**src/rtl/otp_pkg.sv**
```systemverilog
// Shared constants and the Galois LFSR step for the one-time-pad engine.
package otp_pkg;

  localparam logic OTP_ENC = 1'b0;
  localparam logic OTP_DEC = 1'b1;

  // Maximal-length tap masks and nonzero seeds for the common widths.
  localparam logic [7:0]  OTP_POLY_8  = 8'hB8;
  localparam logic [7:0]  OTP_SEED_8  = 8'h5A;
  localparam logic [15:0] OTP_POLY_16 = 16'hB400;
  localparam logic [15:0] OTP_SEED_16 = 16'hACE1;
  localparam logic [31:0] OTP_POLY_32 = 32'h8020_0003;
  localparam logic [31:0] OTP_SEED_32 = 32'h0000_0001;

  // Operands are zero-extended to 32 bits; the upper bits stay zero because
  // the tap mask is no wider than the state, so callers just truncate.
  function automatic logic [31:0] lfsr_next(input logic [31:0] state,
                                            input logic [31:0] poly);
    return (state >> 1) ^ (state[0] ? poly : 32'h0);
  endfunction

endpackage

```
**src/rtl/otp_free_slot_enc.sv**
```systemverilog
// Priority encoder: index of the lowest-numbered slot whose valid bit is clear.
module otp_free_slot_enc #(
  parameter int DEPTH = 8,
  localparam int IDX_W = $clog2(DEPTH)
) (
  input  logic [DEPTH-1:0] valid_bits,
  output logic [IDX_W-1:0] free_idx,
  output logic             any_free
);

  always_comb begin
    // NOTE: every output gets a default before the loop, so no path leaves
    // a signal unassigned and no latch is inferred.
    free_idx = '0;
    any_free = 1'b0;
    // Scanning high-to-low lets the lowest free slot overwrite the others.
    for (int i = DEPTH - 1; i >= 0; i--) begin
      if (!valid_bits[i]) begin
        free_idx = IDX_W'(i);
        any_free = 1'b1;
      end
    end
  end

endmodule

```
**src/rtl/otp_pad_engine.sv**
```systemverilog
// One-time-pad encrypt/decrypt engine: LFSR-generated pads stored in slots,
// each pad destroyed after a single decrypt. 1-cycle latency, valid/ready I/O.
module otp_pad_engine
  import otp_pkg::*;
#(
  parameter int                DATA_W    = 8,
  parameter int                DEPTH     = 8,
  parameter logic [DATA_W-1:0] LFSR_POLY = DATA_W'(OTP_POLY_8),
  parameter logic [DATA_W-1:0] LFSR_SEED = DATA_W'(OTP_SEED_8),
  localparam int IDX_W = $clog2(DEPTH),
  localparam int CNT_W = $clog2(DEPTH + 1)
) (
  input  logic              clk,
  input  logic              rst_n,
  input  logic              ena,
  input  logic              flush,
  input  logic              in_valid,
  output logic              in_ready,
  input  logic              in_mode,
  input  logic [DATA_W-1:0] in_data,
  input  logic [IDX_W-1:0]  in_idx,
  output logic              out_valid,
  input  logic              out_ready,
  output logic [DATA_W-1:0] out_data,
  output logic [IDX_W-1:0]  out_idx,
  output logic              out_err,
  output logic [CNT_W-1:0]  pad_count,
  output logic              full
);

  logic [DATA_W-1:0] pad_mem_q [DEPTH];
  logic [DATA_W-1:0] pad_mem_d [DEPTH];
  logic [DEPTH-1:0]  slot_valid_q, slot_valid_d;
  logic [CNT_W-1:0]  pad_count_q, pad_count_d;
  logic [DATA_W-1:0] lfsr_q, lfsr_d;
  logic              out_valid_q, out_valid_d;
  logic [DATA_W-1:0] out_data_q, out_data_d;
  logic [IDX_W-1:0]  out_idx_q, out_idx_d;
  logic              out_err_q, out_err_d;

  logic [IDX_W-1:0]  free_idx;
  logic              any_free;
  logic              accept;

  otp_free_slot_enc #(.DEPTH(DEPTH)) u_free_slot_enc (
    .valid_bits (slot_valid_q),
    .free_idx   (free_idx),
    .any_free   (any_free)
  );

  assign in_ready  = ena && !flush && (!out_valid_q || out_ready);
  assign accept    = in_valid && in_ready;
  assign out_valid = out_valid_q;
  assign out_data  = out_data_q;
  assign out_idx   = out_idx_q;
  assign out_err   = out_err_q;
  assign pad_count = pad_count_q;
  assign full      = (pad_count_q == CNT_W'(DEPTH));

  always_comb begin
    pad_mem_d    = pad_mem_q;
    slot_valid_d = slot_valid_q;
    pad_count_d  = pad_count_q;
    lfsr_d       = lfsr_q;
    out_valid_d  = out_valid_q;
    out_data_d   = out_data_q;
    out_idx_d    = out_idx_q;
    out_err_d    = out_err_q;

    // The output handshake completes independently of flush and ena.
    if (out_ready) out_valid_d = 1'b0;

    if (flush) begin
      slot_valid_d = '0;
      pad_count_d  = '0;
      for (int i = 0; i < DEPTH; i++) pad_mem_d[i] = '0;
    end else if (accept) begin
      out_valid_d = 1'b1;
      if (in_mode == OTP_ENC) begin
        if (any_free) begin
          out_data_d             = in_data ^ lfsr_q;
          out_idx_d              = free_idx;
          out_err_d              = 1'b0;
          pad_mem_d[free_idx]    = lfsr_q;
          slot_valid_d[free_idx] = 1'b1;
          pad_count_d            = pad_count_q + CNT_W'(1);
          lfsr_d = DATA_W'(lfsr_next(32'(lfsr_q), 32'(LFSR_POLY)));
        end else begin
          out_data_d = '0;
          out_idx_d  = '0;
          out_err_d  = 1'b1;
        end
      end else begin
        out_idx_d = in_idx;
        if (slot_valid_q[in_idx]) begin
          out_data_d           = in_data ^ pad_mem_q[in_idx];
          out_err_d            = 1'b0;
          pad_mem_d[in_idx]    = '0;
          slot_valid_d[in_idx] = 1'b0;
          pad_count_d          = pad_count_q - CNT_W'(1);
        end else begin
          out_data_d = '0;
          out_err_d  = 1'b1;
        end
      end
    end
  end

  // NOTE: the pad storage is reset along with the control state so that no
  // key material survives a reset; this costs a reset net on every pad bit.
  always_ff @(posedge clk or negedge rst_n) begin
    if (!rst_n) begin
      for (int i = 0; i < DEPTH; i++) pad_mem_q[i] <= '0;
      slot_valid_q <= '0;
      pad_count_q  <= '0;
      lfsr_q       <= LFSR_SEED;
      out_valid_q  <= 1'b0;
      out_data_q   <= '0;
      out_idx_q    <= '0;
      out_err_q    <= 1'b0;
    end else begin
      // NOTE: sequential state uses non-blocking assignments so every flop
      // samples its pre-edge value regardless of statement order.
      pad_mem_q    <= pad_mem_d;
      slot_valid_q <= slot_valid_d;
      pad_count_q  <= pad_count_d;
      lfsr_q       <= lfsr_d;
      out_valid_q  <= out_valid_d;
      out_data_q   <= out_data_d;
      out_idx_q    <= out_idx_d;
      out_err_q    <= out_err_d;
    end
  end

endmodule
```
**config.mk**
```make
export PLATFORM = ihp-sg13g2
export DESIGN_NAME = otp_pad_engine
export DESIGN_NICKNAME = d
export VERILOG_FILES = /design/src/rtl/otp_pkg.sv /design/src/rtl/otp_free_slot_enc.sv /design/src/rtl/otp_pad_engine.sv
export SDC_FILE = /design/constraint.sdc
export NUM_CORES = 1
export LEC_CHECK = 0
export BUFFER_PORTS_ARGS = -buffer_cell sg13g2_buf_2
export CORE_UTILIZATION = 29
export CTS_CLUSTER_DIAMETER = 40
export DETAILED_ROUTE_END_ITERATION = 8
export PLACE_DENSITY_LB_ADDON = 0.2
export SYNTH_ARGS = -nofsm -noshare
export SYNTH_HDL_FRONTEND = slang
export SYNTH_HIERARCHICAL = 1
export SYNTH_SLANG_ARGS = --single-unit
```
**constraint.sdc**
```tcl
create_clock -name clk -period 1.43 [get_ports clk]
set_input_delay 0.286 -clock clk [delete_from_list [all_inputs] [get_ports clk]]
set_output_delay 0.286 -clock clk [all_outputs]
set_load 0.01 [all_outputs]
```
**ihp-sg13g2_excerpts/config.mk**
```make
# From ihp-sg13g2/config.mk (excerpt)
# The design's config.mk overrides what is set with ?=.
export DONT_USE_CELLS += \
sg13g2_lgcp_1 \
sg13g2_sighold \
sg13g2_slgcp_1 \
sg13g2_dfrbp_2
export MIN_ROUTING_LAYER    ?= Metal2
export MAX_ROUTING_LAYER    ?= Metal5
```
**ihp-sg13g2_excerpts/tech.lef**
```lef
# From ihp-sg13g2/lef/sg13g2_tech.lef (excerpt)
LAYER Metal2
  TYPE ROUTING ;
  DIRECTION VERTICAL ;
  PITCH 0.48 ;
  WIDTH 0.20 ;
END Metal2
LAYER Metal3
  TYPE ROUTING ;
  DIRECTION HORIZONTAL ;
  PITCH 0.42 ;
  WIDTH 0.20 ;
END Metal3
LAYER Metal4
  TYPE ROUTING ;
  DIRECTION VERTICAL ;
  PITCH 0.48 ;
  WIDTH 0.20 ;
END Metal4
LAYER Metal5
  TYPE ROUTING ;
  DIRECTION HORIZONTAL ;
  PITCH 0.42 ;
  WIDTH 0.20 ;
END Metal5
# From ihp-sg13g2/lef/sg13g2_stdcell.lef (excerpt)
SITE CoreSite
  CLASS CORE ;
  SIZE 0.48 BY 3.78 ;
END CoreSite
```
**ihp-sg13g2_excerpts/setRC.tcl**
```tcl
# From ihp-sg13g2/setRC.tcl (excerpt)
# kohm/um and pF/um, for estimates until the routed wires are extracted.
set_layer_rc -layer Metal2 -resistance 2.53519E-03 -capacitance 1.69121E-04
set_layer_rc -layer Metal3 -resistance 1.54329E-03 -capacitance 1.82832E-04
set_layer_rc -layer Metal4 -resistance 6.31424E-04 -capacitance 1.66454E-04
set_layer_rc -layer Metal5 -resistance 6.84051E-04 -capacitance 8.57431E-05
set_wire_rc -signal -resistance 2.07259E-03 -capacitance 1.73072E-04
set_wire_rc -clock -resistance 2.48603E-03 -capacitance 1.44812E-04
```
**ihp-sg13g2_excerpts/cells.lib**
```liberty
/* An excerpt, not the whole library; the values are those that the flow read. Cells: for some kinds
   of gate, the type with the most instances after synthesis of run 1. It also covers part of the
   worst setup path after layout of run 1. Some of that path's arcs have their delay table, with
   only the index points near the path's slews and loads. Everything else is left out. */
/* ihp-sg13g2/lib/sg13g2_stdcell_typ_1p20V_25C.lib */
library (sg13g2_stdcell_typ_1p20V_25C) {
  delay_model : table_lookup;
  capacitive_load_unit (1,pf);
  leakage_power_unit : "1pW";
  time_unit : "1ns";
  voltage_unit : "1V";
  input_threshold_pct_fall : 50;
  input_threshold_pct_rise : 50;
  nom_temperature : 25;
  nom_voltage : 1.2;
  output_threshold_pct_fall : 50;
  output_threshold_pct_rise : 50;
  slew_lower_threshold_pct_fall : 20;
  slew_lower_threshold_pct_rise : 20;
  slew_upper_threshold_pct_fall : 80;
  slew_upper_threshold_pct_rise : 80;
  operating_conditions (sg13g2_stdcell_typ_1p20V_25C) {
    process : 1;
    temperature : 25;
    voltage : 1.2;
  }
  lu_table_template (TIMING_DELAY_7x7ds1) {
    variable_1 : input_net_transition;
    variable_2 : total_output_net_capacitance;
  }
  cell (sg13g2_a21o_1) {
    area : 12.7008;
    cell_leakage_power : 158.296;
    pin (X) {
      direction : "output";
      function : "((A1*A2)+B1)";
    }
    pin (A1) {
      direction : "input";
      capacitance : 0.00271758;
    }
    pin (A2) {
      direction : "input";
      capacitance : 0.00280734;
    }
    pin (B1) {
      direction : "input";
      capacitance : 0.00263163;
    }
  }
  cell (sg13g2_a21oi_1) {
    area : 9.072;
    pin (Y) {
      direction : "output";
      function : "!((A1*A2)+B1)";
      timing () {
        related_pin : "A2";
        timing_sense : negative_unate;
        timing_type : combinational;
        cell_rise (TIMING_DELAY_7x7ds1) {
          index_1 ("0.0186, 0.0966");
          index_2 ("0.001, 0.0234, 0.039");
          values ( \
            "0.0549455, 0.186451, 0.276798", \
            "0.0831245, 0.219637, 0.310125" \
          );
        }
      }
    }
    pin (A1) {
      direction : "input";
      capacitance : 0.00301392;
    }
    pin (A2) {
      direction : "input";
      capacitance : 0.00304949;
    }
    pin (B1) {
      direction : "input";
      capacitance : 0.00287829;
    }
  }
  cell (sg13g2_buf_1) {
    area : 7.2576;
    pin (X) {
      direction : "output";
      function : "A";
      timing () {
        related_pin : "A";
        timing_sense : positive_unate;
        timing_type : combinational;
        cell_rise (TIMING_DELAY_7x7ds1) {
          index_1 ("0.0966, 0.174");
          index_2 ("0.0234, 0.039");
          values ( \
            "0.149228, 0.192875", \
            "0.170779, 0.214343" \
          );
        }
      }
    }
    pin (A) {
      direction : "input";
      capacitance : 0.00226339;
    }
  }
  cell (sg13g2_buf_8) {
    area : 23.5872;
    pin (X) {
      direction : "output";
      function : "A";
      timing () {
        related_pin : "A";
        timing_sense : positive_unate;
        timing_type : combinational;
        cell_rise (TIMING_DELAY_7x7ds1) {
          index_1 ("0.0966, 0.174, 0.3294");
          index_2 ("0.001, 0.1872");
          values ( \
            "0.0936785, 0.167695", \
            "0.118276, 0.194256", \
            "0.153844, 0.234287" \
          );
        }
      }
    }
    pin (A) {
      direction : "input";
      capacitance : 0.00856578;
    }
  }
  cell (sg13g2_dfrbpq_1) {
    area : 48.9888;
    cell_leakage_power : 510.516;
    pin (Q) {
      direction : "output";
      function : "IQ";
    }
    pin (CLK) {
      direction : "input";
      capacitance : 0.00276968;
    }
    pin (D) {
      direction : "input";
      capacitance : 0.00141962;
    }
    pin (RESET_B) {
      direction : "input";
      capacitance : 0.00508666;
    }
    ff (IQ,IQN) {
      clear : "RESET_B'";
      clocked_on : "CLK";
      next_state : "D";
    }
  }
  cell (sg13g2_dfrbpq_2) {
    area : 50.8032;
    pin (Q) {
      direction : "output";
      function : "IQ";
      timing () {
        related_pin : "CLK";
        timing_sense : non_unate;
        timing_type : rising_edge;
        cell_fall (TIMING_DELAY_7x7ds1) {
          index_1 ("0.0186, 0.0966");
          index_2 ("0.001, 0.0468, 0.078");
          values ( \
            "0.166796, 0.229169, 0.264228", \
            "0.204373, 0.266674, 0.301771" \
          );
        }
      }
    }
    pin (CLK) {
      direction : "input";
      capacitance : 0.00277906;
    }
    pin (D) {
      direction : "input";
      capacitance : 0.00142328;
    }
    pin (RESET_B) {
      direction : "input";
      capacitance : 0.00513072;
    }
    ff (IQ,IQN) {
      clear : "RESET_B'";
      clocked_on : "CLK";
      next_state : "D";
    }
  }
  cell (sg13g2_nand3_1) {
    area : 9.072;
    pin (Y) {
      direction : "output";
      function : "!(A*B*C)";
      timing () {
        related_pin : "C";
        timing_sense : negative_unate;
        timing_type : combinational;
        cell_fall (TIMING_DELAY_7x7ds1) {
          index_1 ("0.0186, 0.0966");
          index_2 ("0.001, 0.0234");
          values ( \
            "0.0571511, 0.192513", \
            "0.0828929, 0.223763" \
          );
        }
      }
    }
    pin (A) {
      direction : "input";
      capacitance : 0.00287977;
    }
    pin (B) {
      direction : "input";
      capacitance : 0.00300949;
    }
    pin (C) {
      direction : "input";
      capacitance : 0.00297917;
    }
  }
  cell (sg13g2_nor2_1) {
    area : 7.2576;
    cell_leakage_power : 82.9235;
    pin (Y) {
      direction : "output";
      function : "!(A+B)";
    }
    pin (A) {
      direction : "input";
      capacitance : 0.00304068;
    }
    pin (B) {
      direction : "input";
      capacitance : 0.00291906;
    }
  }
  cell (sg13g2_nor2b_2) {
    area : 12.7008;
    pin (Y) {
      direction : "output";
      function : "!(A+!B_N)";
      timing () {
        related_pin : "A";
        timing_sense : negative_unate;
        timing_type : combinational;
        cell_fall (TIMING_DELAY_7x7ds1) {
          index_1 ("0.0186, 0.0966, 0.174");
          index_2 ("0.001, 0.0468");
          values ( \
            "0.0200522, 0.0762119", \
            "0.0392955, 0.122412", \
            "0.0494213, 0.157155" \
          );
        }
      }
    }
    pin (A) {
      direction : "input";
      capacitance : 0.00567165;
    }
    pin (B_N) {
      direction : "input";
      capacitance : 0.00268047;
    }
  }
  cell (sg13g2_o21ai_1) {
    area : 9.072;
    cell_leakage_power : 126.64;
    pin (Y) {
      direction : "output";
      function : "!((A1+A2)*B1)";
    }
    pin (A1) {
      direction : "input";
      capacitance : 0.00337155;
    }
    pin (A2) {
      direction : "input";
      capacitance : 0.0033406;
    }
    pin (B1) {
      direction : "input";
      capacitance : 0.00320963;
    }
  }
}
```
Use of the excerpt's cells after synthesis of run 1
{"cell": "dfrbpq_1", "count": 97, "total_area_um2": 4751.9}
{"cell": "nor2_1", "count": 67, "total_area_um2": 486.3}
{"cell": "a21o_1", "count": 57, "total_area_um2": 723.9}
{"cell": "o21ai_1", "count": 48, "total_area_um2": 435.5}
{"cell": "buf_1", "count": 24, "total_area_um2": 174.2}
{"cell": "a21oi_1", "count": 15, "total_area_um2": 136.1}
{"cell": "nand3_1", "count": 8, "total_area_um2": 72.6}
{"cell": "buf_8", "count": 3, "total_area_um2": 70.8}
{"cell": "nor2b_2", "count": 3, "total_area_um2": 38.1}
{"cell": "types not in the excerpt (26)", "count": 226, "total_area_um2": 2819.0}
{"cell": "all cells", "count": 548, "total_area_um2": 9708.2}

Cell delays on the worst setup path of the routed design of run 1
Loads are pin plus wire capacitance. Wire resistance can move a delay away from a plain table lookup.
{"block": "layout_launch", "kind": "reg2reg", "launch_clock_arrival_ns": 0.3036}
{"cell": "dfrbpq_2", "pins": "CLK->Q", "edge_in_out": "rise->fall", "input_wire_delay_ns": 0.0000, "in_slew_ns": 0.0306, "fanout": 5, "load_pF": 0.0245, "arc_delay_ns": 0.2044}
{"cell": "nand2_1", "pins": "B->Y", "edge_in_out": "fall->rise", "input_wire_delay_ns": 0.0006, "in_slew_ns": 0.0502, "fanout": 1, "load_pF": 0.0069, "arc_delay_ns": 0.0555}
{"cell": "nand3_1", "pins": "C->Y", "edge_in_out": "rise->fall", "input_wire_delay_ns": 0.0001, "in_slew_ns": 0.0453, "fanout": 1, "load_pF": 0.0059, "arc_delay_ns": 0.0960}
{"cell": "a21oi_1", "pins": "A2->Y", "edge_in_out": "fall->rise", "input_wire_delay_ns": 0.0000, "in_slew_ns": 0.0777, "fanout": 3, "load_pF": 0.0122, "arc_delay_ns": 0.1441}
{"cell": "buf_1", "pins": "A->X", "edge_in_out": "rise->rise", "input_wire_delay_ns": 0.0001, "in_slew_ns": 0.1264, "fanout": 4, "load_pF": 0.0240, "arc_delay_ns": 0.1592}
{"cell": "nor2b_2", "pins": "A->Y", "edge_in_out": "rise->fall", "input_wire_delay_ns": 0.0001, "in_slew_ns": 0.1045, "fanout": 3, "load_pF": 0.0172, "arc_delay_ns": 0.0704}
{"cell": "a22oi_1", "pins": "A2->Y", "edge_in_out": "fall->rise", "input_wire_delay_ns": 0.0002, "in_slew_ns": 0.0489, "fanout": 1, "load_pF": 0.0069, "arc_delay_ns": 0.1076}
{"cell": "nor2_2", "pins": "A->Y", "edge_in_out": "rise->fall", "input_wire_delay_ns": 0.0001, "in_slew_ns": 0.0999, "fanout": 1, "load_pF": 0.0078, "arc_delay_ns": 0.0628}
{"cell": "a21oi_2", "pins": "A1->Y", "edge_in_out": "fall->rise", "input_wire_delay_ns": 0.0001, "in_slew_ns": 0.0380, "fanout": 2, "load_pF": 0.0260, "arc_delay_ns": 0.1239}
{"cell": "buf_8", "pins": "A->X", "edge_in_out": "rise->rise", "input_wire_delay_ns": 0.0003, "in_slew_ns": 0.1459, "fanout": 4, "load_pF": 0.0290, "arc_delay_ns": 0.1205}
{"cell": "a21o_1", "pins": "A2->X", "edge_in_out": "rise->rise", "input_wire_delay_ns": 0.0010, "in_slew_ns": 0.0330, "fanout": 1, "load_pF": 0.0038, "arc_delay_ns": 0.0997}
{"block": "layout_capture", "arrival_ns": 1.5502, "required_time_ns": 1.6153, "slack_ns": 0.0650}

==> results of run 1 <==
## flip-flops by register name, summed over array words and instances (netlist names)
signal	count
pad_count	4
slot_valid_q	8
out_valid	1
out_err	1
pad_mem_q	64
out_data	8
out_idx	3
lfsr_q	8
## report_power, final
| group | switching [W] | total [W] | internal, W |
|---|---|---|---|
| Clock | 0.000879 | 0.00259 | 0.00171 |
| Combinational | 0.000380 | 0.000723 | 0.000343 |
| Sequential | 0.000150 | 0.00406 | 0.00391 |
## per-layer routing
metal	vias to the layer above	global-route usage, %
Metal5	-	0
Metal4	0	0
Metal3	78	11.46
Metal2	2147	16.19
Metal1	2269	-
## cell families after synthesis
group / count (synthesis) / synth area share (%)
and+or+nand+nor: 199 / 18.30
xor gates and xnor gates: 19 / 2.841
muxes: 29 / 7.476
buffers and inverters: 57 / 5.663
AOI/OAI and AO/OA: 147 / 16.78
DFF: 97 / 48.95
## timing repair
action,CTS,global route
gates resized for setup,3,26
setup endpoints to repair,24,70
pin swaps,2,11
setup buffers,7,9
gates cloned,0,0
## synth_stat cells (8+ instances only)
cell type and count:
mux2_1 19, nand3b_1 10, nand3_1 8, buf_2 13, nor2_1 67, nand2b_1 15, buf_1 24, nand4_1 12
or2_1 8, a21o_1 57, mux4_1 10, inv_1 10, and2_1 11, a21oi_1 15, xor2_1 8, a21oi_2 8
nor2b_1 13, xnor2_1 11, nand2_1 28, a22oi_1 16, o21ai_1 48, dfrbpq_1 97
## through the flow
stage | util (%) | instance area (um^2) | hold WS [ns] | power (W) | TNS, ns
after global placement | 32.27 | 10680 | 0.2758 | 0.004795 | -1.319
after global routing | 35.53 | 11760 | 0.1957 | 0.007603 | -0.2057
after CTS | 35.06 | 11600 | 0.1832 | 0.007398 | 0
after floorplan | - | 9709 | 0.2754 | 0.004454 | 0
final | 35.53 | 11760 | 0.2117 | 0.007370 | 0
after detailed placement | 32.27 | 10680 | 0.2757 | 0.004801 | -1.546
## final cells by class
class                      count  area (um^2)  area share [%]
clock buffer                  17        749.3           6.373
clock inverter                15        81.65          0.6944
inverter                      10        54.43          0.4630
multi-input combinational    394         4471           38.02
sequential                    97         4765           40.52
timing repair buffer         156         1637           13.92
## critical path, delay by kind of cell (launching register included)
kind,cells,cell delay [ns]
buf+inv,2,0.28
compound gates,4,0.47
simple gates,4,0.29
flops,1,0.20
## how the worst max path moves through the flow
stage,start,to,cells past startpoint
2_1_floorplan,in_idx[0],pad_mem_q[40]$_DFFE_PN0P_,8
3_3_place_gp,out_ready,pad_mem_q[60]$_DFFE_PN0P_,8
3_5_place_dp,out_ready,pad_mem_q[63]$_DFFE_PN0P_,8
4_1_cts,slot_valid_q[3]$_DFFE_PN0P_,pad_mem_q[31]$_DFFE_PN0P_,9
5_1_grt,slot_valid_q[6]$_DFFE_PN0P_,pad_mem_q[31]$_DFFE_PN0P_,10
6_report,slot_valid_q[6]$_DFFE_PN0P_,pad_mem_q[25]$_DFFE_PN0P_,10
==> results.sh, run 1 <==
export IMPL_max_slew_margin_pct=88.69
export IMPL_cts_inserted_buffers=17
export IMPL_drt_pass1_iter_count=4
export IMPL_p_per_area_mw_per_mm2=626.8
export IMPL_path_max_fanout=5
export IMPL_drv_cap=0
export IMPL_synth_seq_cells=97
export IMPL_min_period_ns=1.365
export IMPL_required_ns=1.62
export IMPL_gp_congestion=0.4557
export IMPL_antenna_found_initial=0
export IMPL_synth_area_leaders="dfrbpq_1, a21o_1, nor2_1, o21ai_1, mux4_1"
export IMPL_crit_path_end_kind="flip-flop"
export IMPL_reg2reg_from="slot_valid_q[6]$_DFFE_PN0P_"
export IMPL_grt_total_usage_pct=6.797
export IMPL_antenna_cells=0
export IMPL_status="complete, but fails checks"
export IMPL_cts_tree="done"
export IMPL_reg2reg_depth=10
export IMPL_pre_cts_ws_ns=-0.1730
export IMPL_die_area_mm2=0.04751
export IMPL_fin_crit_sh_pct=95.45
export IMPL_insertion_delay_ns=0.30
export IMPL_wl_metal4_um=561
export IMPL_netlist_area_mm2=0.009709
export IMPL_yosysSeqAreaShare_pct=48.95
export IMPL_skew_ns=0.004706
export IMPL_layout_commonest_cell="dfrbpq_1"
export IMPL_ctsHtreeMaxLevel=4
export IMPL_area_growth_pct=21.10
export IMPL_yosys_warnings=4
export IMPL_layout_nets=694
export IMPL_start_util_pct=29.34
export IMPL_synthCells=548
export IMPL_r2r_setup_slack_ns=0.07
export IMPL_drtIter0Drc=221
export IMPL_fin_ws_ns=0.06505
export IMPL_min_from="in_data[7]"
export IMPL_path_cells="nand2_1, nand3_1, a21oi_1, buf_1, nor2b_2, a22oi_1, nor2_2, a21oi_2, buf_8, a21o_1"
export IMPL_syn_nets=566
export IMPL_min_to="out_data[7]$_DFFE_PN0P_"
export IMPL_cp_arrival_ns=1.55
export IMPL_cts_root_buf="buf_8"
export IMPL_final_cell_mix="dfrbpq_1, buf_1, nor2_1"
export IMPL_dp_cells=643
export IMPL_violations="fanout limit"
export IMPL_vdd_ir_drop_max_mv=10.80
export IMPL_drt_vias_per_instance=6.522
export IMPL_fmax_mhz=732.6
export IMPL_slowest_delay_ns=0.20
export IMPL_layoutNonFillerInstCount=689
export IMPL_totalWireLength_um=23620
export IMPL_first_global_vias=4742
export IMPL_finalMaxSlewViolations=0
export IMPL_ys_flop_type="dfrbpq_1"
export IMPL_slowest_stage="dfrbpq_2"
export IMPL_path_class="reg -> reg"
export IMPL_fillers=2136
export IMPL_clk_path_buf_depth=2
export IMPL_dieHeight_um=218.0
export IMPL_yosysTopAreaCell="dfrbpq_1"
export IMPL_synth_top_area_share_pct=48.95
export IMPL_io_buffers=36
export IMPL_coreArea_mm2=0.03309
export IMPL_setup_viol=0
export IMPL_post_route_drc_count=0
export IMPL_top_layer="Metal4"
export IMPL_clk_pin_slew_ns=0.03
export IMPL_tap_cells=0
export IMPL_clock_sinks=97
export IMPL_cts_hold_buffers=0
export IMPL_syn_avg_cell_area_um2=17.72
export IMPL_tightest_slew_ns=0.2836
export IMPL_ios=37
export IMPL_routedLengthmetal2_um=12010
export IMPL_crit_path_start_kind="flip-flop"
export IMPL_rr_endpoint="pad_mem_q[25]$_DFFE_PN0P_"
export IMPL_drv_fanout=1
export IMPL_synth_cell_type_count=35
export IMPL_dr_total_vias=4494
export IMPL_num_rows=48
export IMPL_hp_class="in -> reg"
export IMPL_grt_pass1_wl_um=35520
export IMPL_hpwlAfterDp_um=18050
export IMPL_rsz0062_at_grt="yes"
export IMPL_leakage_nw=1399
export IMPL_metal3_length_um=11040
export IMPL_wl_per_cell_um=34.28
export IMPL_finalHoldViolations=0
export IMPL_die_width_um=218.0
export IMPL_final_antenna_net_count=0
export IMPL_min_path_cells=3
export IMPL_drive_above_1_share_pct=20.61
export IMPL_grt_max_degree=17
export IMPL_grt_overflow_total=0
No activity file was read; power rests on OpenSTA's default activity.
==> inputs of run 2 (changes only) <==
Settings changed: MAX_ROUTING_LAYER set to Metal4.
==> results.sh, run 2 (synthesis gave the netlist of run 1 again) <==
export IMPL_multiInputGateArea_mm2=0.004471
export IMPL_tightest_slew_ns=0.3111
export IMPL_final_antenna_net_count=0
export IMPL_power_w=0.007365
export IMPL_rsz0062_at_grt="yes"
export IMPL_drtIter0Drc=218
export IMPL_grt_pass1_wl_um=35520
export IMPL_insertion_delay_ns=0.30
export IMPL_leakage_nw=1398
export IMPL_dr_total_vias=4460
export IMPL_p_per_area_mw_per_mm2=627.2
export IMPL_finalHoldViolations=0
export IMPL_tns_ns=0
export IMPL_fin_crit_sh_pct=94.82
export IMPL_dieHeight_um=218.0
export IMPL_antenna_found_initial=0
export IMPL_path_max_fanout=8
export IMPL_antenna_cells=0
export IMPL_grt_total_usage_pct=9.410
export IMPL_seq_area_mm2=0.004765
export IMPL_wl_per_cell_um=34.38
export IMPL_grt_max_degree=17
export IMPL_grt_overflow_total=0
export IMPL_gp_congestion=0.5591
export IMPL_layout_nets=693
export IMPL_drv_fanout=1
export IMPL_area_growth_pct=20.95
export IMPL_drive_above_1_share_pct=20.78
export IMPL_cts_root_buf="buf_8"
export IMPL_crit_path_start_kind="flip-flop"
export IMPL_required_ns=1.61
export IMPL_io_buffers=36
export IMPL_min_path_cells=3
export IMPL_power_switching_w=0.001407
export IMPL_holdWs_ns=0.2137
export IMPL_cts_tree="done"
export IMPL_max_slew_margin_pct=87.59
export IMPL_num_rows=48
export IMPL_die_area_mm2=0.04751
export IMPL_start_util_pct=29.34
export IMPL_finalMaxSlewViolations=0
export IMPL_skew_ns=0.004596
export IMPL_switching_share_pct=19.10
export IMPL_cp_arrival_ns=1.54
export IMPL_seqPwrFrac_pct=55.1
export IMPL_fillers=2141
export IMPL_tap_cells=0
export IMPL_clk_pin_slew_ns=0.03
export IMPL_totalWireLength_um=23650
export IMPL_cts_hold_buffers=0
export IMPL_min_period_ns=1.356
export IMPL_cts_inserted_buffers=17
export IMPL_layout_commonest_cell="dfrbpq_1"
export IMPL_drt_vias_per_instance=6.483
export IMPL_drv_cap=0
export IMPL_ctsHtreeMaxLevel=4
export IMPL_final_cell_mix="dfrbpq_1, buf_1, nor2_1"
export IMPL_post_route_drc_count=0
export IMPL_p_int_w=0.005957
export IMPL_reg2reg_depth=9
export IMPL_drt_pass1_iter_count=5
export IMPL_top_register="pad_mem_q"
export IMPL_pwr_share_comb_pct=9.8
export IMPL_largest_reg_flops=64
export IMPL_hpwlAfterDp_um=18050
export IMPL_die_width_um=218.0
export IMPL_status="complete, but fails checks"
export IMPL_clk_path_buf_depth=2
export IMPL_coreArea_mm2=0.03309
export IMPL_clock_sinks=97
export IMPL_crit_path_end_kind="flip-flop"
export IMPL_pwr_share_clk_pct=35.1
export IMPL_path_class="reg -> reg"
export IMPL_violations="fanout limit"
export IMPL_first_global_vias=4784
export IMPL_fmax_mhz=737.5
export IMPL_vdd_ir_drop_max_mv=10.69
export IMPL_setup_viol=0
export IMPL_ios=37
export IMPL_hp_class="in -> reg"
[run 2: changes by cell type in the layout (fill, tap and decap cells not counted)]
cell / delta
buf_4: +1
buf_8: -1
buf_2: +1
buf_1: -2
[run 2: power groups by stage]
stage | clock, W | combinational [W] | sequential [W]
4_1_cts | 0.00262 | 0.000709 | 0.00406
3_5_place_dp | 0 | 0.000702 | 0.00410
6_report | 0.00258 | 0.000720 | 0.00406
3_3_place_gp | 0 | 0.000697 | 0.00410
5_1_grt | 0.00272 | 0.000792 | 0.00408
2_1_floorplan | 0 | 0.000418 | 0.00404
[run 2: area by class of cell]
type | instances | area share [%]
Sequential cell | 97 | 40.57
Multi-Input combinational cell | 394 | 38.07
Timing Repair Buffer | 155 | 13.81
Clock buffer | 17 | 6.381
Clock inverter | 15 | 0.6953
Inverter | 10 | 0.4635
[run 2: per-stage QoR]
stage	worst slack (ns)	cell area [um^2]	instances	utilization (%)
after global placement	-0.1579	10680	643	32.27
final	0.07402	11740	688	35.48
after CTS	0.01036	11600	682	35.06
after global routing	-0.008527	11740	688	35.48
after detailed placement	-0.1730	10680	643	32.27
after floorplan	0.1828	9709	548	-
[run 2: path summary, 6_finish.rpt]
check                      slack, ns                         to                        start
setup reg to reg                0.07  pad_mem_q[46]$_DFFE_PN0P_  slot_valid_q[0]$_DFFE_PN0P_
max in group asynchronous       0.77  pad_mem_q[23]$_DFFE_PN0P_                        rst_n
hold reg to reg                 0.28     out_idx[2]$_DFFE_PN0P_       out_idx[2]$_DFFE_PN0P_
hold / removal                  0.21    out_data[7]$_DFFE_PN0P_                   in_data[7]
min in group asynchronous       0.25  pad_mem_q[18]$_DFFE_PN0P_                        rst_n
setup / recovery                0.07  pad_mem_q[46]$_DFFE_PN0P_  slot_valid_q[0]$_DFFE_PN0P_
[run 2: repair_timing]
action	4_1_cts	5_1_grt
pin swaps	2	9
setup buffers	7	7
endpoints found under the setup margin	24	70
gates resized for setup	3	26
[run 2: layer usage]
layer   track usage [%]  part of all wire [%]  wire [um]
Metal3            11.48                    47      11050
Metal5                -                     0          0
Metal2            15.83                    51      11960
Metal4           0.3064                   2.7        639
[run 2: worst max-delay path: stages, from the launching register on]
cell      delay [ns]
dfrbpq_2        0.19
nand2_1         0.05
nand2b_1        0.09
or2_1           0.10
nor2b_1         0.14
buf_8           0.12
buf_4           0.13
nand2b_1        0.22
nor2_1          0.11
a21o_1          0.09
==> inputs of run 3 (changes only) <==
Settings changed: CORE_UTILIZATION 29 to 50.
==> results.sh, run 3 (synthesis gave the netlist of run 1 again) <==
export IMPL_die_width_um=174.3
export IMPL_tightest_slew_ns=0.2536
export IMPL_pwr_share_clk_pct=35.0
export IMPL_tap_cells=0
export IMPL_drt_pass1_iter_count=4
export IMPL_fillers=939
export IMPL_final_area_mm2=0.01171
export IMPL_clk_path_buf_depth=2
export IMPL_cts_inserted_buffers=17
export IMPL_antenna_cells=0
export IMPL_top_register="pad_mem_q"
export IMPL_min_period_ns=1.416
export IMPL_vdd_ir_drop_max_mv=11.67
export IMPL_seqPwrFrac_pct=55.2
export IMPL_grt_pass1_wl_um=34240
export IMPL_pwr_share_comb_pct=9.8
export IMPL_leakage_nw=533.0
export IMPL_layout_commonest_cell="dfrbpq_1"
export IMPL_status="complete, but fails checks"
export IMPL_skew_ns=0.006988
export IMPL_final_cell_mix="dfrbpq_1, buf_1, nor2_1"
export IMPL_gp_congestion=0.6126
export IMPL_grt_max_degree=17
export IMPL_crit_path_start_kind="flip-flop"
export IMPL_metal3_length_um=9906
export IMPL_place_area_mm2=0.01065
export IMPL_drv_fanout=1
export IMPL_violations="fanout limit"
export IMPL_fmax_mhz=706.2
export IMPL_slowest_stage="dfrbpq_2"
export IMPL_grt_total_usage_pct=13.91
export IMPL_drive_above_1_share_pct=20.20
export IMPL_totalWireLength_um=22290
export IMPL_crit_top_cell="or2_1"
export IMPL_p_per_area_mw_per_mm2=625.9
export IMPL_finalHoldViolations=0
export IMPL_multiInputGateArea_mm2=0.004465
export IMPL_layout_nets=688
export IMPL_slowest_delay_ns=0.20
export IMPL_num_rows=36
export IMPL_max_slew_margin_pct=89.89
export IMPL_coreArea_mm2=0.01888
export IMPL_setup_viol=0
export IMPL_clk_pin_slew_ns=0.03
export IMPL_grt_overflow_total=0
export IMPL_io_buffers=36
export IMPL_path_cells="nand2_2, nand2b_1, or2_1, or2_1, nand4_1, buf_8, nor2_1, a21oi_2, buf_4, a21o_1"
export IMPL_seq_area_mm2=0.004763
export IMPL_switching_share_pct=18.73
export IMPL_fin_crit_sh_pct=99.03
export IMPL_path_class="reg -> reg"
export IMPL_finalMaxSlewViolations=0
export IMPL_largest_reg_flops=64
export IMPL_routedLengthmetal2_um=10970
export IMPL_dieHeight_um=174.3
export IMPL_wl_per_cell_um=32.64
export IMPL_hpwlAfterDp_um=16680
export IMPL_cp_arrival_ns=1.60
export IMPL_path_max_fanout=8
export IMPL_drt_vias_per_instance=6.911
export IMPL_insertion_delay_ns=0.30
export IMPL_hp_class="in -> reg"
export IMPL_power_switching_w=0.001373
export IMPL_first_global_vias=4783
export IMPL_required_ns=1.61
export IMPL_start_util_pct=51.43
export IMPL_final_antenna_net_count=0
export IMPL_antenna_found_initial=0
export IMPL_cts_root_buf="buf_8"
export IMPL_drtIter0Drc=257
export IMPL_cts_tree="done"
export IMPL_crit_path_end_kind="flip-flop"
export IMPL_p_int_w=0.005954
export IMPL_wl_metal4_um=1417
export IMPL_clock_sinks=97
export IMPL_ios=37
export IMPL_post_route_drc_count=0
export IMPL_drv_cap=0
export IMPL_ctsHtreeMaxLevel=4
export IMPL_die_area_mm2=0.03040
export IMPL_area_growth_pct=20.58
export IMPL_power_w=0.007327
export IMPL_dr_total_vias=4720
[run 3: area by class of cell]
| type | instances | share of cell area (%) |
|---|---|---|
| clock buffer | 17 | 6.401 |
| clock inverter | 15 | 0.6975 |
| inverter | 10 | 0.4650 |
| multi-input combinational | 394 | 38.14 |
| sequential | 97 | 40.69 |
| timing repair buffer | 150 | 13.61 |
[run 3: worst paths after layout]
kind | slack [ns] | from | to | depth (start not counted)
worst max-delay path | 0.01 | slot_valid_q[1]$_DFFE_PN0P_ | pad_mem_q[32]$_DFFE_PN0P_ | 10
worst min-delay path | 0.22 | in_data[7] | out_data[7]$_DFFE_PN0P_ | 3
worst max register to register | 0.01 | slot_valid_q[1]$_DFFE_PN0P_ | pad_mem_q[32]$_DFFE_PN0P_ | 10
worst min register to register | 0.29 | out_idx[2]$_DFFE_PN0P_ | out_idx[2]$_DFFE_PN0P_ | 2
max in group asynchronous | 0.73 | rst_n | pad_mem_q[13]$_DFFE_PN0P_ | 3
min in group asynchronous | 0.24 | rst_n | pad_mem_q[50]$_DFFE_PN0P_ | 1
[run 3: what timing repair did]
item / in CTS / in global routing
setup buffers: 3 / 9
hold buffers: 0 / 0
resized for setup: 2 / 23
endpoints found under the setup margin: 31 / 70
pin swaps: 4 / 7
[run 3: worst max-delay path: cells and delay by family, from the launching register on]
family	cells	cell delay [ns]
buf+inv	2	0.26
simple gates	6	0.61
compound gates	2	0.21
flops	1	0.20
[run 3: power by group through the flow]
stage	Sequential (W)	Clock [W]	Combinational, W
4_1_cts	0.00404	0.00259	0.000698
6_report	0.00404	0.00256	0.000717
2_1_floorplan	0.00404	0	0.000418
3_5_place_dp	0.00408	0	0.000692
5_1_grt	0.00406	0.00269	0.000782
3_3_place_gp	0.00408	0	0.000682
[run 3: per-stage QoR]
stage / instances / setup TNS (ns) / utilization [%] / hold WS (ns) / setup slack, ns
final: 683 / 0 / 62.01 / 0.2189 / 0.01392
after global routing: 683 / -2.256 / 62.01 / 0.2061 / -0.06582
after CTS: 674 / 0 / 61.04 / 0.2079 / 0.002811
after detailed placement: 639 / -0.4214 / 56.41 / 0.2822 / -0.07745
after global placement: 639 / -0.09432 / 56.41 / 0.2733 / -0.02073
after floorplan: 548 / 0 / - / 0.2754 / 0.1828
[run 3: per-layer routing]
layer / track usage (%) / share of wire [%] / vias to the layer above
Metal4: 0.4462 / 6.4 / 0
Metal1: - / - / 2262
Metal3: 15.91 / 44 / 225
Metal5: - / 0 / -
Metal2: 24.75 / 49 / 2233
